$ cat config.mk
export PLATFORM = asap7
export DESIGN_NAME = pipelined_borrow_select_subtractor
export DESIGN_NICKNAME = d
export VERILOG_FILES = /design/src/rtl/subtract_pkg.sv /design/src/rtl/borrow_select_slice.sv /design/src/rtl/pipelined_borrow_select_subtractor.sv
export SDC_FILE = /design/constraint.sdc
export NUM_CORES = 1
export LEC_CHECK = 0
export BUFFER_PORTS_ARGS = -buffer_cell BUFx2_ASAP7_75t_R
export CAP_MARGIN = 30
export CORE_ASPECT_RATIO = 1.25
export CORE_UTILIZATION = 40
export CORNER = TC
export CTS_CLUSTER_SIZE = 28
export DETAILED_ROUTE_END_ITERATION = 8
export PLACE_DENSITY = 0.58
export SKIP_CTS_REPAIR_TIMING = 1
export SYNTH_ARGS = -nofsm -noshare
export SYNTH_HDL_FRONTEND = slang
export SYNTH_HIERARCHICAL = 1
export SYNTH_MINIMUM_KEEP_SIZE = 0
export SYNTH_SLANG_ARGS = --single-unit
$ cat constraint.sdc
# times in ps, capacitances in fF
create_clock -name clk -period 340 [get_ports clk]
set_clock_uncertainty 5 [all_clocks]
set_input_delay 17 -clock clk [delete_from_list [all_inputs] [get_ports clk]]
set_output_delay 17 -clock clk [all_outputs]
set_load 5 [all_outputs]
$ cat src/rtl/subtract_pkg.sv
// Shared constants and the per-stage pipeline record for the borrow-select subtractor.
package subtract_pkg;
  localparam int DEF_WIDTH = 16;
  localparam int DEF_SLICE = 4;
  // Widest operand the stage record can carry; narrower instances use the low bits.
  localparam int SUB_MAX_W = 64;

  // One pipeline stage: valid, resolved low difference bits, operands still to be
  // resolved, pending borrow, operand sign bits and the overflow flag.
  typedef struct packed {
    logic                 vld;
    logic [SUB_MAX_W-1:0] diff;
    logic [SUB_MAX_W-1:0] rem_a;
    logic [SUB_MAX_W-1:0] rem_b;
    logic                 borrow;
    logic                 a_msb;
    logic                 b_msb;
    logic                 ovf;
  } stage_t;
endpackage

$ cat src/rtl/borrow_select_slice.sv
// Combinational SLICE-bit borrow-select subtractor: both borrow-in outcomes are
// computed by ripple chains, and the real borrow picks one.
module borrow_select_slice #(
  parameter int SLICE = 4
) (
  input  logic [SLICE-1:0] i_a,
  input  logic [SLICE-1:0] i_b,
  input  logic             i_bin,
  output logic [SLICE-1:0] o_d,
  output logic             o_bout
);
  logic [SLICE-1:0] w_d0, w_d1;
  logic             w_b0, w_b1;

  // Two ripple subtractors, borrow-in fixed at 0 and at 1.
  always_comb begin
    logic br0, br1;
    br0  = 1'b0;
    br1  = 1'b1;
    w_d0 = '0;
    w_d1 = '0;
    for (int i = 0; i < SLICE; i++) begin
      w_d0[i] = i_a[i] ^ i_b[i] ^ br0;
      w_d1[i] = i_a[i] ^ i_b[i] ^ br1;
      br0     = (~i_a[i] & i_b[i]) | (~(i_a[i] ^ i_b[i]) & br0);
      br1     = (~i_a[i] & i_b[i]) | (~(i_a[i] ^ i_b[i]) & br1);
    end
    w_b0 = br0;
    w_b1 = br1;
  end

  assign o_d    = i_bin ? w_d1 : w_d0;
  assign o_bout = i_bin ? w_b1 : w_b0;
endmodule

$ cat src/rtl/pipelined_borrow_select_subtractor.sv
// Pipelined d = a - b - bin, one SLICE resolved per stage, valid/ready on both sides.
// Stage register k holds slices 0..k resolved; the last stage register is the output.
module pipelined_borrow_select_subtractor
  import subtract_pkg::*;
#(
  parameter  int WIDTH  = DEF_WIDTH,
  parameter  int SLICE  = DEF_SLICE,
  localparam int STAGES = WIDTH / SLICE
) (
  input  logic             clk,
  input  logic             rst,
  input  logic             in_valid,
  output logic             in_ready,
  input  logic [WIDTH-1:0] a,
  input  logic [WIDTH-1:0] b,
  input  logic             bin,
  output logic             out_valid,
  input  logic             out_ready,
  output logic [WIDTH-1:0] d,
  output logic             bout,
  output logic             ovf
);
  stage_t            r_stg [STAGES];
  logic [STAGES:0]   w_ready;

  // Ready chain: a stage accepts when empty or when its contents move downstream.
  always_comb begin
    w_ready         = '0;
    w_ready[STAGES] = out_ready;
    for (int k = STAGES - 1; k >= 0; k--)
      w_ready[k] = ~r_stg[k].vld | w_ready[k+1];
  end

  for (genvar k = 0; k < STAGES; k++) begin : g_stage
    stage_t           w_src, w_nxt;
    logic [SLICE-1:0] w_sd;
    logic             w_sb;

    if (k == 0) begin : g_head
      // Stage 0 takes operands straight from the input port.
      always_comb begin
        w_src                   = '0;
        w_src.vld               = in_valid;
        w_src.rem_a[WIDTH-1:0]  = a;
        w_src.rem_b[WIDTH-1:0]  = b;
        w_src.borrow            = bin;
        w_src.a_msb             = a[WIDTH-1];
        w_src.b_msb             = b[WIDTH-1];
      end
    end else begin : g_body
      assign w_src = r_stg[k-1];
    end

    borrow_select_slice #(.SLICE(SLICE)) u_slice (
      .i_a    (w_src.rem_a[k*SLICE +: SLICE]),
      .i_b    (w_src.rem_b[k*SLICE +: SLICE]),
      .i_bin  (w_src.borrow),
      .o_d    (w_sd),
      .o_bout (w_sb)
    );

    // Merge the resolved slice; ovf is only meaningful once the top slice is in.
    always_comb begin
      w_nxt                        = w_src;
      w_nxt.diff[k*SLICE +: SLICE] = w_sd;
      w_nxt.borrow                 = w_sb;
      w_nxt.ovf                    = (w_src.a_msb ^ w_src.b_msb) &
                                     (w_nxt.diff[WIDTH-1] ^ w_src.a_msb);
    end

    // Advance when ready; a bubble only clears valid so held data never glitches.
    always_ff @(posedge clk or posedge rst) begin
      if (rst)
        r_stg[k] <= '0;
      else if (w_ready[k]) begin
        if (w_src.vld) r_stg[k]     <= w_nxt;
        else           r_stg[k].vld <= 1'b0;
      end
    end
  end

  assign in_ready  = w_ready[0];
  assign out_valid = r_stg[STAGES-1].vld;
  assign d         = r_stg[STAGES-1].diff[WIDTH-1:0];
  assign bout      = r_stg[STAGES-1].borrow;
  assign ovf       = r_stg[STAGES-1].ovf;
endmodule

==> results of run 1 <==
[area by class of cell]
class                      instances  area, um2  share of cell area
sequential                        97      36.77              0.4207
multi-input combinational        225      24.58              0.2812
timing repair buffer             160      11.98              0.1371
inverter                         107      4.709             0.05388
tie                               97      4.243             0.04854
tap                              106      3.091             0.03536
clock buffer                      16      2.027             0.02319
[metrics by stage]
step                      area [um2]    util  hold WS, ps
after global routing           87.41  0.5237        6.664
after CTS                      80.70  0.4835       -39.39
after floorplan                72.89       -        8.774
final                          87.41  0.5237        1.987
after global placement         78.67  0.4713        35.17
after detailed placement       78.67  0.4713        35.05
[cells in the final DEF (no fill, tap or decap), drive strengths merged]
| cell | Yosys | final |
|---|---|---|
| NAND2 | 4 | 4 |
| BUF | 30 | 176 |
| OR3 | 14 | 14 |
| OAI21 | 2 | 2 |
| NOR3 | 1 | 1 |
| OA21 | 79 | 79 |
| AO21 | 42 | 42 |
| NOR2 | 3 | 3 |
| XNOR2 | 8 | 8 |
| MAJ | 4 | 4 |
| OR4 | 1 | 1 |
| OA31 | 1 | 1 |
| DFFASRHQN | 97 | 97 |
| AND3 | 15 | 15 |
| OR5 | 1 | 1 |
| OR2 | 2 | 2 |
| TIEHI | 1 | 97 |
| FA | 12 | 12 |
| INV | 107 | 107 |
| AOI21 | 36 | 36 |
[flip-flops by register name, indices dropped and copies added, names as in the netlist]
| register | flops |
|---|---|
| g_stage.w_src | 3 |
| g_stage.w_nxt | 75 |
| bout | 1 |
| ovf | 1 |
| out_valid | 1 |
| d | 16 |
[critical path, stage by stage, from the launching register on]
cell,delay (ps)
DFFASRHQNx1_ASAP7_75t_R,64
INVx1_ASAP7_75t_R,17
INVx1_ASAP7_75t_R,11
MAJx2_ASAP7_75t_R,29
FAx1_ASAP7_75t_R,21
INVx1_ASAP7_75t_R,17
FAx1_ASAP7_75t_R,22
INVx1_ASAP7_75t_R,17
FAx1_ASAP7_75t_R,65
INVx1_ASAP7_75t_R,18
AND3x1_ASAP7_75t_R,28
OA31x2_ASAP7_75t_R,26
[worst max-delay path by stage]
stage,startpoint,endpoint,cells past startpoint
floorplan,g_stage[3].w_nxt[80],ovf,11
global placement,g_stage[3].w_nxt[80],ovf,11
detailed placement,g_stage[3].w_nxt[80],ovf,11
CTS,g_stage[3].w_nxt[80],ovf,11
global route,g_stage[3].w_nxt[80],ovf,11
finish,g_stage[3].w_nxt[80],ovf,11
[cells by family after synthesis]
logic type | Yosys count | synth area share
buf+inv | 137 | 0.1061
flops | 97 | 0.5353
xor+xnor | 8 | 0.02038
other cells | 1 | 0.0006368
compound gates | 160 | 0.2386
simple gates | 41 | 0.05561
fa+ha+maj | 16 | 0.04330
[per-layer routing]
metal | GRT usage | up-vias
M1 | - | 1788
M2 | 0.1389 | 2543
M3 | 0.1235 | 163
M4 | 0.01798 | 30
M5 | 0.02283 | 0
M6 | 0 | 0
M7 | 0 | -
[power groups by stage]
stage          registers, uW  clock network [uW]  logic [uW]
2_1_floorplan            523                   0         410
3_3_place_gp             528                   0         475
3_5_place_dp             530                   0         479
4_1_cts                  520                 220         479
5_1_grt                  525                 227         531
6_report                 518                 215         502
==> run summary, run 1 <==
The flow ran to the end, but the final reports show violations. The final reports fail on setup timing. The switching power of the nets came out at 420.0 uW. The internal portion of the total power is 815.5 uW. The number of setup violations in the final report came out at 1. In the routed layout, each cell is associated on average with a via count of 5.599. The post-route minimum period is 354.6 ps. The y dimension of the die is 16.65 um.

The synthesized instance count is 460. The maximum number of pins on one net before global-route repair came out at 47. The sequential share of the synthesized area came out at 0.5353. The pre-antenna-repair detailed-routing pass consisted of 3 iterations. Max-cap violations in this run came to 0.

The post-detailed-routing wire length came out at 1.146 mm. The count of final hold-check violations is 0. The number of different library cells used by synthesis comes to 24.

For the worst setup path, the data required time is 387 ps. The number of max-slew violations in the final report is 0. IR analysis of the VDD net gives a maximum drop of 0.002932 V. In this run, synthesis produced a sequential element count of 97. The count of pins on the block boundary came out at 57. The congestion estimate from routability-driven global placement came to 0.5251. The fraction of post-synthesis cell area in the top cell type by area came out at 0.5353. The half-perimeter wire length after detailed placement is 793.5 um. From synthesis to final layout, the design area changed by 27.26%. Once routing completed, OpenROAD measured the worst setup slack at -14.61 ps.

STA classifies the critical path startpoint as a register. The switching share of power came out at 0.3399. The setup TNS is -14.61 ps.

Clock-pin slew was measured on the worst setup and hold paths at 27 ps. Setup repair after global routing could not meet its margin everywhere. The most used flip-flop cell after synthesis is DFFASRHQNx1_ASAP7_75t_R.

The number of inserted filler cells in the final layout is 894. The register-to-register setup slack came out at -15 ps. The critical path class is register to register. Wire segments on M4 add up to 66 um in the final route. After synthesis, the cell types taking the most area are DFFASRHQNx1_ASAP7_75t_R, OA21x2_ASAP7_75t_R, INVx1_ASAP7_75t_R. The share of total power dissipated in the clock network is 0.174. The number of H-tree branching levels came out at 3.

The global route total overflow came out at 0. The cell type contributing the most total cell area after synthesis is DFFASRHQNx1_ASAP7_75t_R. The final critical-path share of the clock period came out at 1.043.

The worst slew slack as a fraction of its limit came out at 0.5275. The final non-filler cell total came out at 808. The width of the chip came out at 13.72 um. The count of standard-cell rows came out at 53. The static leakage came out at 0.05618 uW. The number of DRC violations after detailed-routing iteration 0 is 109.

After detailed routing, the number of remaining DRC violations is 0. The starting density of the core is 0.4115. TritonCTS created 9 clock buffers. The number of cells on the worst reg-to-reg path is 11. The clock tree from TritonCTS is built. The count of port buffers added during placement came out at 56.

The share of total power in combinational logic is 0.406. The cell sitting at the root of the clock tree is a BUFx4_ASAP7_75t_R. The synthesized area divided by synthesized cell count is 0.1493 um2. The startpoint identified for the worst register-to-register timing path is g_stage[3].w_nxt[80]. The M3 wire length came out at 582 um.

For this block, wires on M2 add up to 461 um. The share of synthesized flip-flops with an asynchronous set or reset came out at 1.000. The share of total power dissipated in sequential elements is 0.419.

The maximum clock frequency came out at 2.820 GHz. Clock latency on the worst-skew pair, taken at its later pin, is 65 ps. The via count of the first global-routing pass came out at 4021. The slew at the pin closest to its max-slew limit came out at 151.2 ps. The final antenna-violating net count is 0. The synthesized cell area is 68.69 um2. The clock net in this run drives a total of 97 sinks. The most frequent cell after synthesis is INVx1_ASAP7_75t_R.

The power per unit of standard cell area is 14140 mW/mm2. The commonest cells after synthesis are INVx1_ASAP7_75t_R, DFFASRHQNx1_ASAP7_75t_R, OA21x2_ASAP7_75t_R. The routed via count is 4524. The number of placed instances, taps included, is 701. The worst path arrival time is 401 ps. The fraction of layout instances using a drive strength above 1 came out at 0.3775. The maximum buffer depth of the clock tree is 2. The overall track demand over capacity in global routing came out at 0.06173.

The worst setup slack after placement came out at -13.90 ps. The kind of path behind the tightest hold check is input port to asynchronous set/reset pin. The total chip power came out at 1236 uW. The total die area is 228.4 um2. The diode insertion count for antenna repair is 0.

Dividing the detail-routed wire length by the instance count gives 1.418 um. The destination of the worst register-to-register timing path is ovf. The number of warning messages in the yosys log came out at 36. The total number of nets in the final design came out at 746. The peak fanout along the critical path is 3. In this run the standard cell core region covers 166.9 um2. The worst setup path is captured at a register. The global-route wire length before repair is 1.887 mm.

The highest metal layer used by the detailed router is M5.
Power figures use the tool's default switching activity.
==> inputs of run 2 (changes only) <==
ABC_AREA = 1   (was default)
==> run 2 against run 1 <==
Effect of this change: largest cell class unchanged; utilization shrank 1.1 points; highest routed layer unchanged; first-iteration DRC count down 28%; via count is 1.7% lower; the run now ends clean; clock-buffer cell count fell by 2; non-clock buffer count grew 1; critical endpoint unchanged; synthesized cell count rose by 7.8%; critical path type unchanged.
==> run summary, run 2 <==
The routed length per instance came out at 1.248 um (was 1.418 um). The synthesized cell area is 72.14 um2 (was 68.69 um2). Result of the run: complete, no violations (was finished, violations left).

The final non-filler cell total was 856 (was 808). The main combinational cell family by area after synthesis is simple AND/OR/NAND/NOR gates (was compound AO/OA/AOI/OAI gates). The synthesized instance count came out at 496 (was 460). The width of the chip is 14.01 um (was 13.72 um). The sequential share of the synthesized area is 0.5097 (was 0.5353). The core footprint came out at 177.2 um2 (was 166.9 um2). The maximum clock frequency came to 3.124 GHz (was 2.820 GHz). The total clock sinks came out at 97 (unchanged). The type of element launching the critical path is a register (unchanged). The critical path class is register to register (unchanged). The maximum buffer depth of the clock tree was 2 (unchanged). The y dimension of the die is 17.01 um (was 16.65 um). The synthesis-to-layout area growth came to 25.93% (was 27.26%). The latest clock arrival within the worst-skew pair came out at 65 ps (about the same). The global route total overflow came out at 0 (unchanged). The post-synthesis share of cell area spent on xor and xnor gates came out at 0.01940 (was 0.02038). The cell type contributing the most total cell area after synthesis is DFFASRHQNx1_ASAP7_75t_R (unchanged). The share of synthesized cell area in full adder, half adder and majority cells came out at 0.04204 (was 0.04330).

The post-route standard cell area excluding fillers came to 90.85 um2 (was 87.41 um2). The kind of capture point of the worst setup path is a register (unchanged). The starting density of the core came out at 0.4071 (was 0.4115). The fraction of layout instances using a drive strength above 1 came out at 0.2694 (was 0.3775). The maximum number of pins on one net before global-route repair is 54 (was 47). The final RePlAce weighted congestion came to 0.5046 (was 0.5251). The total die area was 238.4 um2 (was 228.4 um2). The number of max-slew violations in the final report is 0 (unchanged).

The highest metal layer used by the detailed router is M5 (unchanged). The most frequent cell after synthesis was INVx1_ASAP7_75t_R (unchanged). The post-detailed-routing wire length was 1.068 mm (was 1.146 mm). The number of DRC violations after detailed-routing iteration 0 is 78 (was 109). The area fraction in and, or, nand and nor cells after synthesis came to 0.1738 (was 0.05561). The fraction of post-synthesis cell area in the top cell type by area came to 0.5097 (was 0.5353). The instance area after placement came out at 82.26 um2 (was 78.67 um2).

The count of final hold-check violations is 0 (unchanged). The routed length on M4 is 59 um (was 66 um). The synthesized area divided by synthesized cell count is 0.1454 um2 (was 0.1493 um2).

RSZ-0062 raised after global routing: no (was yes). The flip-flop count of the largest register after layout came out at 75 (unchanged). The count of port buffers added during placement is 56 (unchanged).

The number of buffers created by CTS was 9 (unchanged). The share of synthesized flip-flops with an asynchronous set or reset was 1.000 (unchanged). The worst slew slack as a fraction of its limit is 0.4145 (was 0.5275).

The number of H-tree branching levels is 3 (unchanged). The switching power of the nets is 526.5 uW (was 420.0 uW). Top cell types by occurrence after synthesis: INVx1_ASAP7_75t_R, DFFASRHQNx1_ASAP7_75t_R, NOR2x1_ASAP7_75t_R (was INVx1_ASAP7_75t_R, DFFASRHQNx1_ASAP7_75t_R, OA21x2_ASAP7_75t_R).

The number of setup violations in the final report came out at 0 (was 1). The setup slack of the critical path after layout was 19.89 ps (was -14.61 ps). The detail-routed via count per cell came out at 5.194 (was 5.599).

The share of total power in combinational logic is 0.454 (was 0.406). The final critical-path share of the clock period came out at 0.9415 (was 1.043). The placed instance count is 745 (was 701). The destination of the worst register-to-register timing path is ovf (unchanged). The number of cells on the worst reg-to-reg path is 11 (unchanged). The slew at the pin closest to its max-slew limit is 187.4 ps (was 151.2 ps). Cell types with the largest area share after synthesis: DFFASRHQNx1_ASAP7_75t_R, NOR2x1_ASAP7_75t_R, INVx1_ASAP7_75t_R (was DFFASRHQNx1_ASAP7_75t_R, OA21x2_ASAP7_75t_R, INVx1_ASAP7_75t_R). The setup TNS came out at 0 ps (was -14.61 ps). The register-to-register setup slack was 20 ps (was -15 ps). The first-pass detailed-route iteration total is 2 (was 3). The count of standard-cell rows came to 55 (was 53). The kind of path behind the tightest hold check is input port to asynchronous set/reset pin (unchanged).

The via count of the first global-routing pass came out at 4020 (was 4021). The post-synthesis register bit count came out at 97 (unchanged). The reported max-cap violation count is 0 (unchanged). The clock group share of total power is 0.136 (was 0.174). The clock tree from TritonCTS was built (unchanged). The post-route minimum period is 320.1 ps (was 354.6 ps). The clock tree root buffer cell was BUFx4_ASAP7_75t_R (unchanged). The half-perimeter wire length after detailed placement came out at 770.7 um (was 793.5 um). The count of pins on the block boundary came to 57 (unchanged). The power per unit of standard cell area came to 14850 mW/mm2 (was 14140 mW/mm2). The switching share of power was 0.3903 (was 0.3399). The diode insertion count for antenna repair is 0 (unchanged). The number of warning messages in the yosys log is 36 (unchanged).

The peak fanout along the critical path came out at 3 (unchanged). The clock transition at the registers of the reported paths was 26 ps (was 27 ps). The remaining routing DRC violations came out at 0 (unchanged). The startpoint of the lowest-slack register-to-register path was g_stage[3].w_nxt[80] (unchanged).

The routed via count is 4446 (was 4524). The global-route wire length before repair is 1.789 mm (was 1.887 mm). The most common library cell in the layout ignoring fill and taps was BUFx2_ASAP7_75t_R (unchanged).

The design internal power is 822.3 uW (was 815.5 uW). The worst path arrival time is 364 ps (was 401 ps). The final antenna-violating net count came to 0 (unchanged).

The M3 wire length came out at 542 um (was 582 um). The required time of the critical path came to 383 ps (was 387 ps). The compound-cell area share of the yosys netlist came out at 0.1435 (was 0.2386). The most used flip-flop cell after synthesis is DFFASRHQNx1_ASAP7_75t_R (unchanged). The overall track demand over capacity in global routing is 0.05766 (was 0.06173). The largest vdd supply drop came out at 0.003075 V (was 0.002932 V). The wire length on M2 came out at 432 um (was 461 um). The worst setup slack after placement is 12.84 ps (was -13.90 ps).

The share of power burned in registers came out at 0.409 (was 0.419). The total number of nets in the final design came out at 790 (was 746). Most used cells in the layout excluding fill and tap cells: BUFx2_ASAP7_75t_R, INVx1_ASAP7_75t_R, DFFASRHQNx1_ASAP7_75t_R, TIEHIx1_ASAP7_75t_R, NOR2x1_ASAP7_75t_R (was BUFx2_ASAP7_75t_R, INVx1_ASAP7_75t_R, DFFASRHQNx1_ASAP7_75t_R, TIEHIx1_ASAP7_75t_R, OA21x2_ASAP7_75t_R). The static leakage came out at 0.05300 uW (was 0.05618 uW). The post-synthesis cell type count was 22 (was 24).
[run 2: changes by cell type after synthesis, moves of 9 or more]
cell | before | now
NOR2x1_ASAP7_75t_R | 3 | 87
OA21x2_ASAP7_75t_R | 79 | 4
NAND2x1_ASAP7_75t_R | 2 | 32
OAI21x1_ASAP7_75t_R | 2 | 26
AND3x1_ASAP7_75t_R | 15 | 0
BUFx2_ASAP7_75t_R | 21 | 6
OR3x1_ASAP7_75t_R | 14 | 0
INVx1_ASAP7_75t_R | 107 | 119
BUFx6f_ASAP7_75t_R | 2 | 11
[run 2: power groups by stage]
stage	clock network (uW)	logic, uW	registers, uW
floorplan	0	525	557
global placement	0	586	561
detailed placement	0	591	563
CTS	188	593	553
global route	197	653	560
finish	184	613	552
[run 2: worst max-delay path by stage]
stage | cells after the start | end | start | slack, ps
6_report | 11 | ovf | g_stage[3].w_nxt[80] | 20
3_3_place_gp | 11 | ovf | g_stage[3].w_nxt[80] | 15
4_1_cts | 11 | ovf | g_stage[3].w_nxt[80] | 9
3_5_place_dp | 11 | ovf | g_stage[3].w_nxt[80] | 13
5_1_grt | 10 | ovf | g_stage[3].w_src[3] | 2
2_1_floorplan | 11 | ovf | g_stage[3].w_nxt[80] | 23
[run 2: worst max-delay path: stages, from the launching register on]
cell and delay, ps:
DFFASRHQNx1_ASAP7_75t_R 70, INVx2_ASAP7_75t_R 14, INVx1_ASAP7_75t_R 9, MAJx3_ASAP7_75t_R 31
FAx1_ASAP7_75t_R 20, INVx1_ASAP7_75t_R 17, FAx1_ASAP7_75t_R 22, INVx1_ASAP7_75t_R 17
FAx1_ASAP7_75t_R 39, INVx1_ASAP7_75t_R 22, AO21x1_ASAP7_75t_R 20, AO21x1_ASAP7_75t_R 18
[run 2: layout make-up]
cell class,instances,area (um2)
fill,946,86.37
tie,97,4.243
inverter,121,5.482
sequential,97,36.77
clock buffer,14,1.487
timing repair buffer,161,12.19
clock inverter,2,0.1458
tap,110,3.208
multi-input combinational,254,27.32
[run 2: layer usage]
metal	up-vias	track usage
M1	1809	-
M2	2463	0.1286
M3	144	0.1154
M4	30	0.01898
M5	0	0.02059
M6	0	0
M7	-	0
[run 2: cell families (layout without fill, tap and decap cells)]
family	count (synthesis)	after routing
AOI/OAI and AO/OA	99	99
xor gates and xnor gates	8	8
adders and majority gates	16	16
buffers and inverters	144	298
DFF	97	97
other	1	97
and+or+nand+nor	131	131
[run 2: stage by stage]
step,utilization,hold slack [ps],total power (uW)
floorplan,-,15.90,1082
global placement,0.4642,35.82,1147
detailed placement,0.4642,36.44,1154
CTS,0.4734,-39.08,1334
global route,0.5126,1.915,1410
finish,0.5126,0.2640,1349
==> inputs of run 3 (changes only) <==
SYNTH_HIERARCHICAL = default   (was 1)
SYNTH_MINIMUM_KEEP_SIZE = default   (was 0)
==> run 3 against run 2 <==
Effect of this change: via count down 4.5%; critical path type is now register to output pin; cell area fell by 2.5%; largest power group is now sequential cells; fmax is 5.9% higher; critical endpoint is now in_ready.
==> run summary, run 3 <==
The number of warning messages in the yosys log was 1 (was 36). The first-pass detailed-route iteration total came out at 4 (was 2). The latest clock arrival within the worst-skew pair is 66 ps (was 65 ps). The count of final hold-check violations is 0 (unchanged).

The core footprint came out at 170.8 um2 (was 177.2 um2). The kind of capture point of the worst setup path is an output pin (was register). The maximum buffer depth of the clock tree came out at 2 (unchanged). The clock tree root buffer cell is BUFx4_ASAP7_75t_R (unchanged). The slew at the pin closest to its max-slew limit came to 169.3 ps (was 187.4 ps). The most frequent cell after synthesis is DFFASRHQNx1_ASAP7_75t_R (was INVx1_ASAP7_75t_R). The synthesis-to-layout area growth came to 27.99% (was 25.93%). The final antenna-violating net count is 0 (unchanged). The via count of the first global-routing pass came out at 3870 (was 4020). The count of pins on the block boundary came out at 57 (unchanged). Worst path cell trace: NOR3x2 > NAND3x2 > BUFx3 > BUFx2 (was INVx2 > INVx1 > MAJx3 > FAx1 > INVx1 > FAx1 > INVx1 > FAx1 > INVx1 > AO21x1 > AO21x1). The worst path arrival time came out at 280 ps (was 364 ps). The final RePlAce weighted congestion is 0.5307 (was 0.5046). The global route total overflow came to 0 (unchanged).

The post-detailed-routing wire length is 1.056 mm (was 1.068 mm). The fraction of layout instances using a drive strength above 1 is 0.2782 (was 0.2694). The static leakage is 0.05220 uW (was 0.05300 uW).

The final critical-path share of the clock period is 0.8889 (was 0.9415). The peak fanout along the critical path came out at 7 (was 3). The hold-critical path depth is 5. The largest vdd supply drop came to 0.002800 V (was 0.003075 V). The count of standard-cell rows came out at 54 (was 55). The post-route worst hold slack is 0.9332 ps (was 0.2640 ps). The worst-path cell with the longest stage delay is DFFASRHQNx1_ASAP7_75t_R (unchanged). The delay of the slowest critical-path stage is 86 ps (was 70 ps).

Result of the run: complete, no violations (unchanged). The number of inserted filler cells in the final layout came out at 955 (was 946). The routed length on M4 came to 59 um (unchanged). The required time of the critical path came to 318 ps (was 383 ps). The number of setup violations in the final report came out at 0 (unchanged). The number of cells on the worst reg-to-reg path is 9 (was 11).

The detail-routed via count per cell is 5.250 (was 5.194). The startpoint of the lowest-slack register-to-register path was g_stage[1].w_nxt[8] (was g_stage[3].w_nxt[80]). The most used flip-flop cell after synthesis is DFFASRHQNx1_ASAP7_75t_R (unchanged). The post-synthesis register bit count was 97 (unchanged).

The type of element launching the critical path is a register (unchanged). The register-to-register setup slack is 44 ps (was 20 ps). The instance area after placement was 79.90 um2 (was 82.26 um2). The half-perimeter wire length after detailed placement came to 784.4 um (was 770.7 um). The starting density of the core is 0.4052 (was 0.4071). The reported max-cap violation count came out at 0 (unchanged). The most common library cell in the layout ignoring fill and taps is BUFx2_ASAP7_75t_R (unchanged). The routed length per instance came out at 1.305 um (was 1.248 um). The total number of nets in the final design was 746 (was 790).

The clock transition at the registers of the reported paths was 27 ps (was 26 ps). Top cell types by occurrence after synthesis: DFFASRHQNx1_ASAP7_75t_R, NOR2x1_ASAP7_75t_R, INVx1_ASAP7_75t_R (was INVx1_ASAP7_75t_R, DFFASRHQNx1_ASAP7_75t_R, NOR2x1_ASAP7_75t_R). The critical path class was register to output pin (was register to register).

The synthesized area divided by synthesized cell count came out at 0.1535 um2 (was 0.1454 um2). The number of DRC violations after detailed-routing iteration 0 is 58 (was 78). The number of buffers created by CTS came out at 9 (unchanged). The destination of the worst register-to-register timing path was g_stage[2].w_nxt[139] (was ovf).

The maximum number of pins on one net before global-route repair was 51 (was 54). The final standard cell utilization of the core was 0.5186 (was 0.5126). The post-route standard cell area excluding fillers came to 88.60 um2 (was 90.85 um2). The wire length on M2 came to 420 um (was 432 um). The post-route minimum period is 302.2 ps (was 320.1 ps). The width of the chip came out at 13.77 um (was 14.01 um).

The post-synthesis cell type count came out at 23 (was 22). The number of buffers and inverters on the critical path came out at 2 (was 5). The family with the most delay on the worst path is flip-flops (was adder cells).

The clock tree from TritonCTS is built (unchanged). The cell type contributing the most total cell area after synthesis is DFFASRHQNx1_ASAP7_75t_R (unchanged). The worst slew slack as a fraction of its limit is 0.4710 (was 0.4145). The power per unit of standard cell area came to 14680 mW/mm2 (was 14850 mW/mm2). The sequential share of the synthesized area is 0.5312 (was 0.5097). The routed via count is 4247 (was 4446). The y dimension of the die was 16.71 um (was 17.01 um).

The number of max-slew violations in the final report came out at 0 (unchanged). The start point of the worst min-delay path is a[10]. The M3 wire length came out at 545 um (was 542 um).

The number of H-tree branching levels is 3 (unchanged). The final non-filler cell total came out at 809 (was 856). The overall track demand over capacity in global routing came out at 0.05803 (was 0.05766). The flip-flop count of the largest register after layout came out at 75 (unchanged). The placed instance count is 700 (was 745).

The worst hold path terminates at g_stage[1].w_nxt[78]. The synthesized instance count came out at 451 (was 496). The diode insertion count for antenna repair came out at 0 (unchanged). The count of port buffers added during placement is 56 (unchanged).

The total clock sinks came out at 97 (unchanged). The remaining routing DRC violations is 0 (unchanged). The share of synthesized flip-flops with an asynchronous set or reset came out at 1.000 (unchanged).

The fraction of post-synthesis cell area in the top cell type by area came out at 0.5312 (was 0.5097). RSZ-0062 raised after global routing: no (unchanged). The kind of path behind the tightest hold check is input port to register (was input port to asynchronous set/reset pin). Most used cells in the layout excluding fill and tap cells: BUFx2_ASAP7_75t_R, DFFASRHQNx1_ASAP7_75t_R, TIEHIx1_ASAP7_75t_R, NOR2x1_ASAP7_75t_R, INVx1_ASAP7_75t_R (was BUFx2_ASAP7_75t_R, INVx1_ASAP7_75t_R, DFFASRHQNx1_ASAP7_75t_R, TIEHIx1_ASAP7_75t_R, NOR2x1_ASAP7_75t_R). The global-route wire length before repair came out at 1.762 mm (was 1.789 mm). The total die area is 230.0 um2 (was 238.4 um2).

The maximum clock frequency came out at 3.309 GHz (was 3.124 GHz). The synthesized cell area came to 69.23 um2 (was 72.14 um2). Cell types with the largest area share after synthesis: DFFASRHQNx1_ASAP7_75t_R, NOR2x1_ASAP7_75t_R, OAI21x1_ASAP7_75t_R (was DFFASRHQNx1_ASAP7_75t_R, NOR2x1_ASAP7_75t_R, INVx1_ASAP7_75t_R).
run 3: per-layer routing:
layer / GRT usage / part of all wire / vias up
M7: 0 / 0 / -
M4: 0.01842 / 0.056 / 36
M2: 0.1307 / 0.40 / 2341
M6: 0 / 0 / 0
M1: - / - / 1745
M3: 0.1159 / 0.52 / 125
M5: 0.02026 / 0.029 / 0
run 3: final cells by class:
cell class / instances / area [um2] / area share
well taps: 108 / 3.149 / 0.03554
multi-input cells: 254 / 27.00 / 0.3048
inverters: 76 / 3.368 / 0.03801
flip-flops and latches: 97 / 36.77 / 0.4150
clock buffers: 12 / 1.473 / 0.01662
tie cells: 97 / 4.243 / 0.04789
repair buffers: 162 / 12.32 / 0.1390
clock inverters: 3 / 0.2770 / 0.003127
run 3: kinds of logic (layout without fill, tap and decap cells):
family | Yosys count | count (layout) | share of synthesized area
other | 1 | 97 | 0.0006318
adder cells (fa/ha/maj) | 16 | 16 | 0.04297
AO/OA/AOI/OAI | 100 | 100 | 0.1565
flip-flops | 97 | 97 | 0.5312
AND/OR/NAND/NOR | 130 | 130 | 0.1721
XOR/XNOR | 8 | 8 | 0.01853
buffers and inverters | 99 | 253 | 0.07814
run 3: worst max-delay path by stage:
stage	start	endpoint	depth (start not counted)
after floorplan	g_stage[3].w_nxt[80]	d[15]	7
after global placement	g_stage[1].w_nxt[72]	g_stage[2].w_nxt[139]	8
after detailed placement	g_stage[1].w_nxt[8]	g_stage[2].w_nxt[139]	9
after CTS	out_valid	in_ready	4
after global routing	g_stage[3].w_nxt[196]	in_ready	4
final	g_stage[3].w_nxt[196]	in_ready	4
run 3: power breakdown:
group / switching (uW) / internal [uW] / total [uW]
clock network: 111 / 84.5 / 196
registers: 84.0 / 483 / 567
logic: 305 / 233 / 538
total: 500 / 801 / 1300
run 3: metrics by stage:
| stage | setup slack (ps) | setup TNS, ps | total power, uW |
|---|---|---|---|
| after floorplan | 59.43 | 0 | 1018 |
| after global placement | 50.36 | 0 | 1093 |
| after detailed placement | 44.85 | 0 | 1100 |
| after CTS | -0.7546 | -0.7546 | 1290 |
| after global routing | 23.59 | 0 | 1358 |
| final | 37.77 | 0 | 1301 |
run 3: tightest hold or removal path, stage by stage:
cell and delay, ps:
BUFx2_ASAP7_75t_R 15, BUFx2_ASAP7_75t_R 17, BUFx2_ASAP7_75t_R 18, NOR2x1_ASAP7_75t_R 11
NOR2x1_ASAP7_75t_R 10
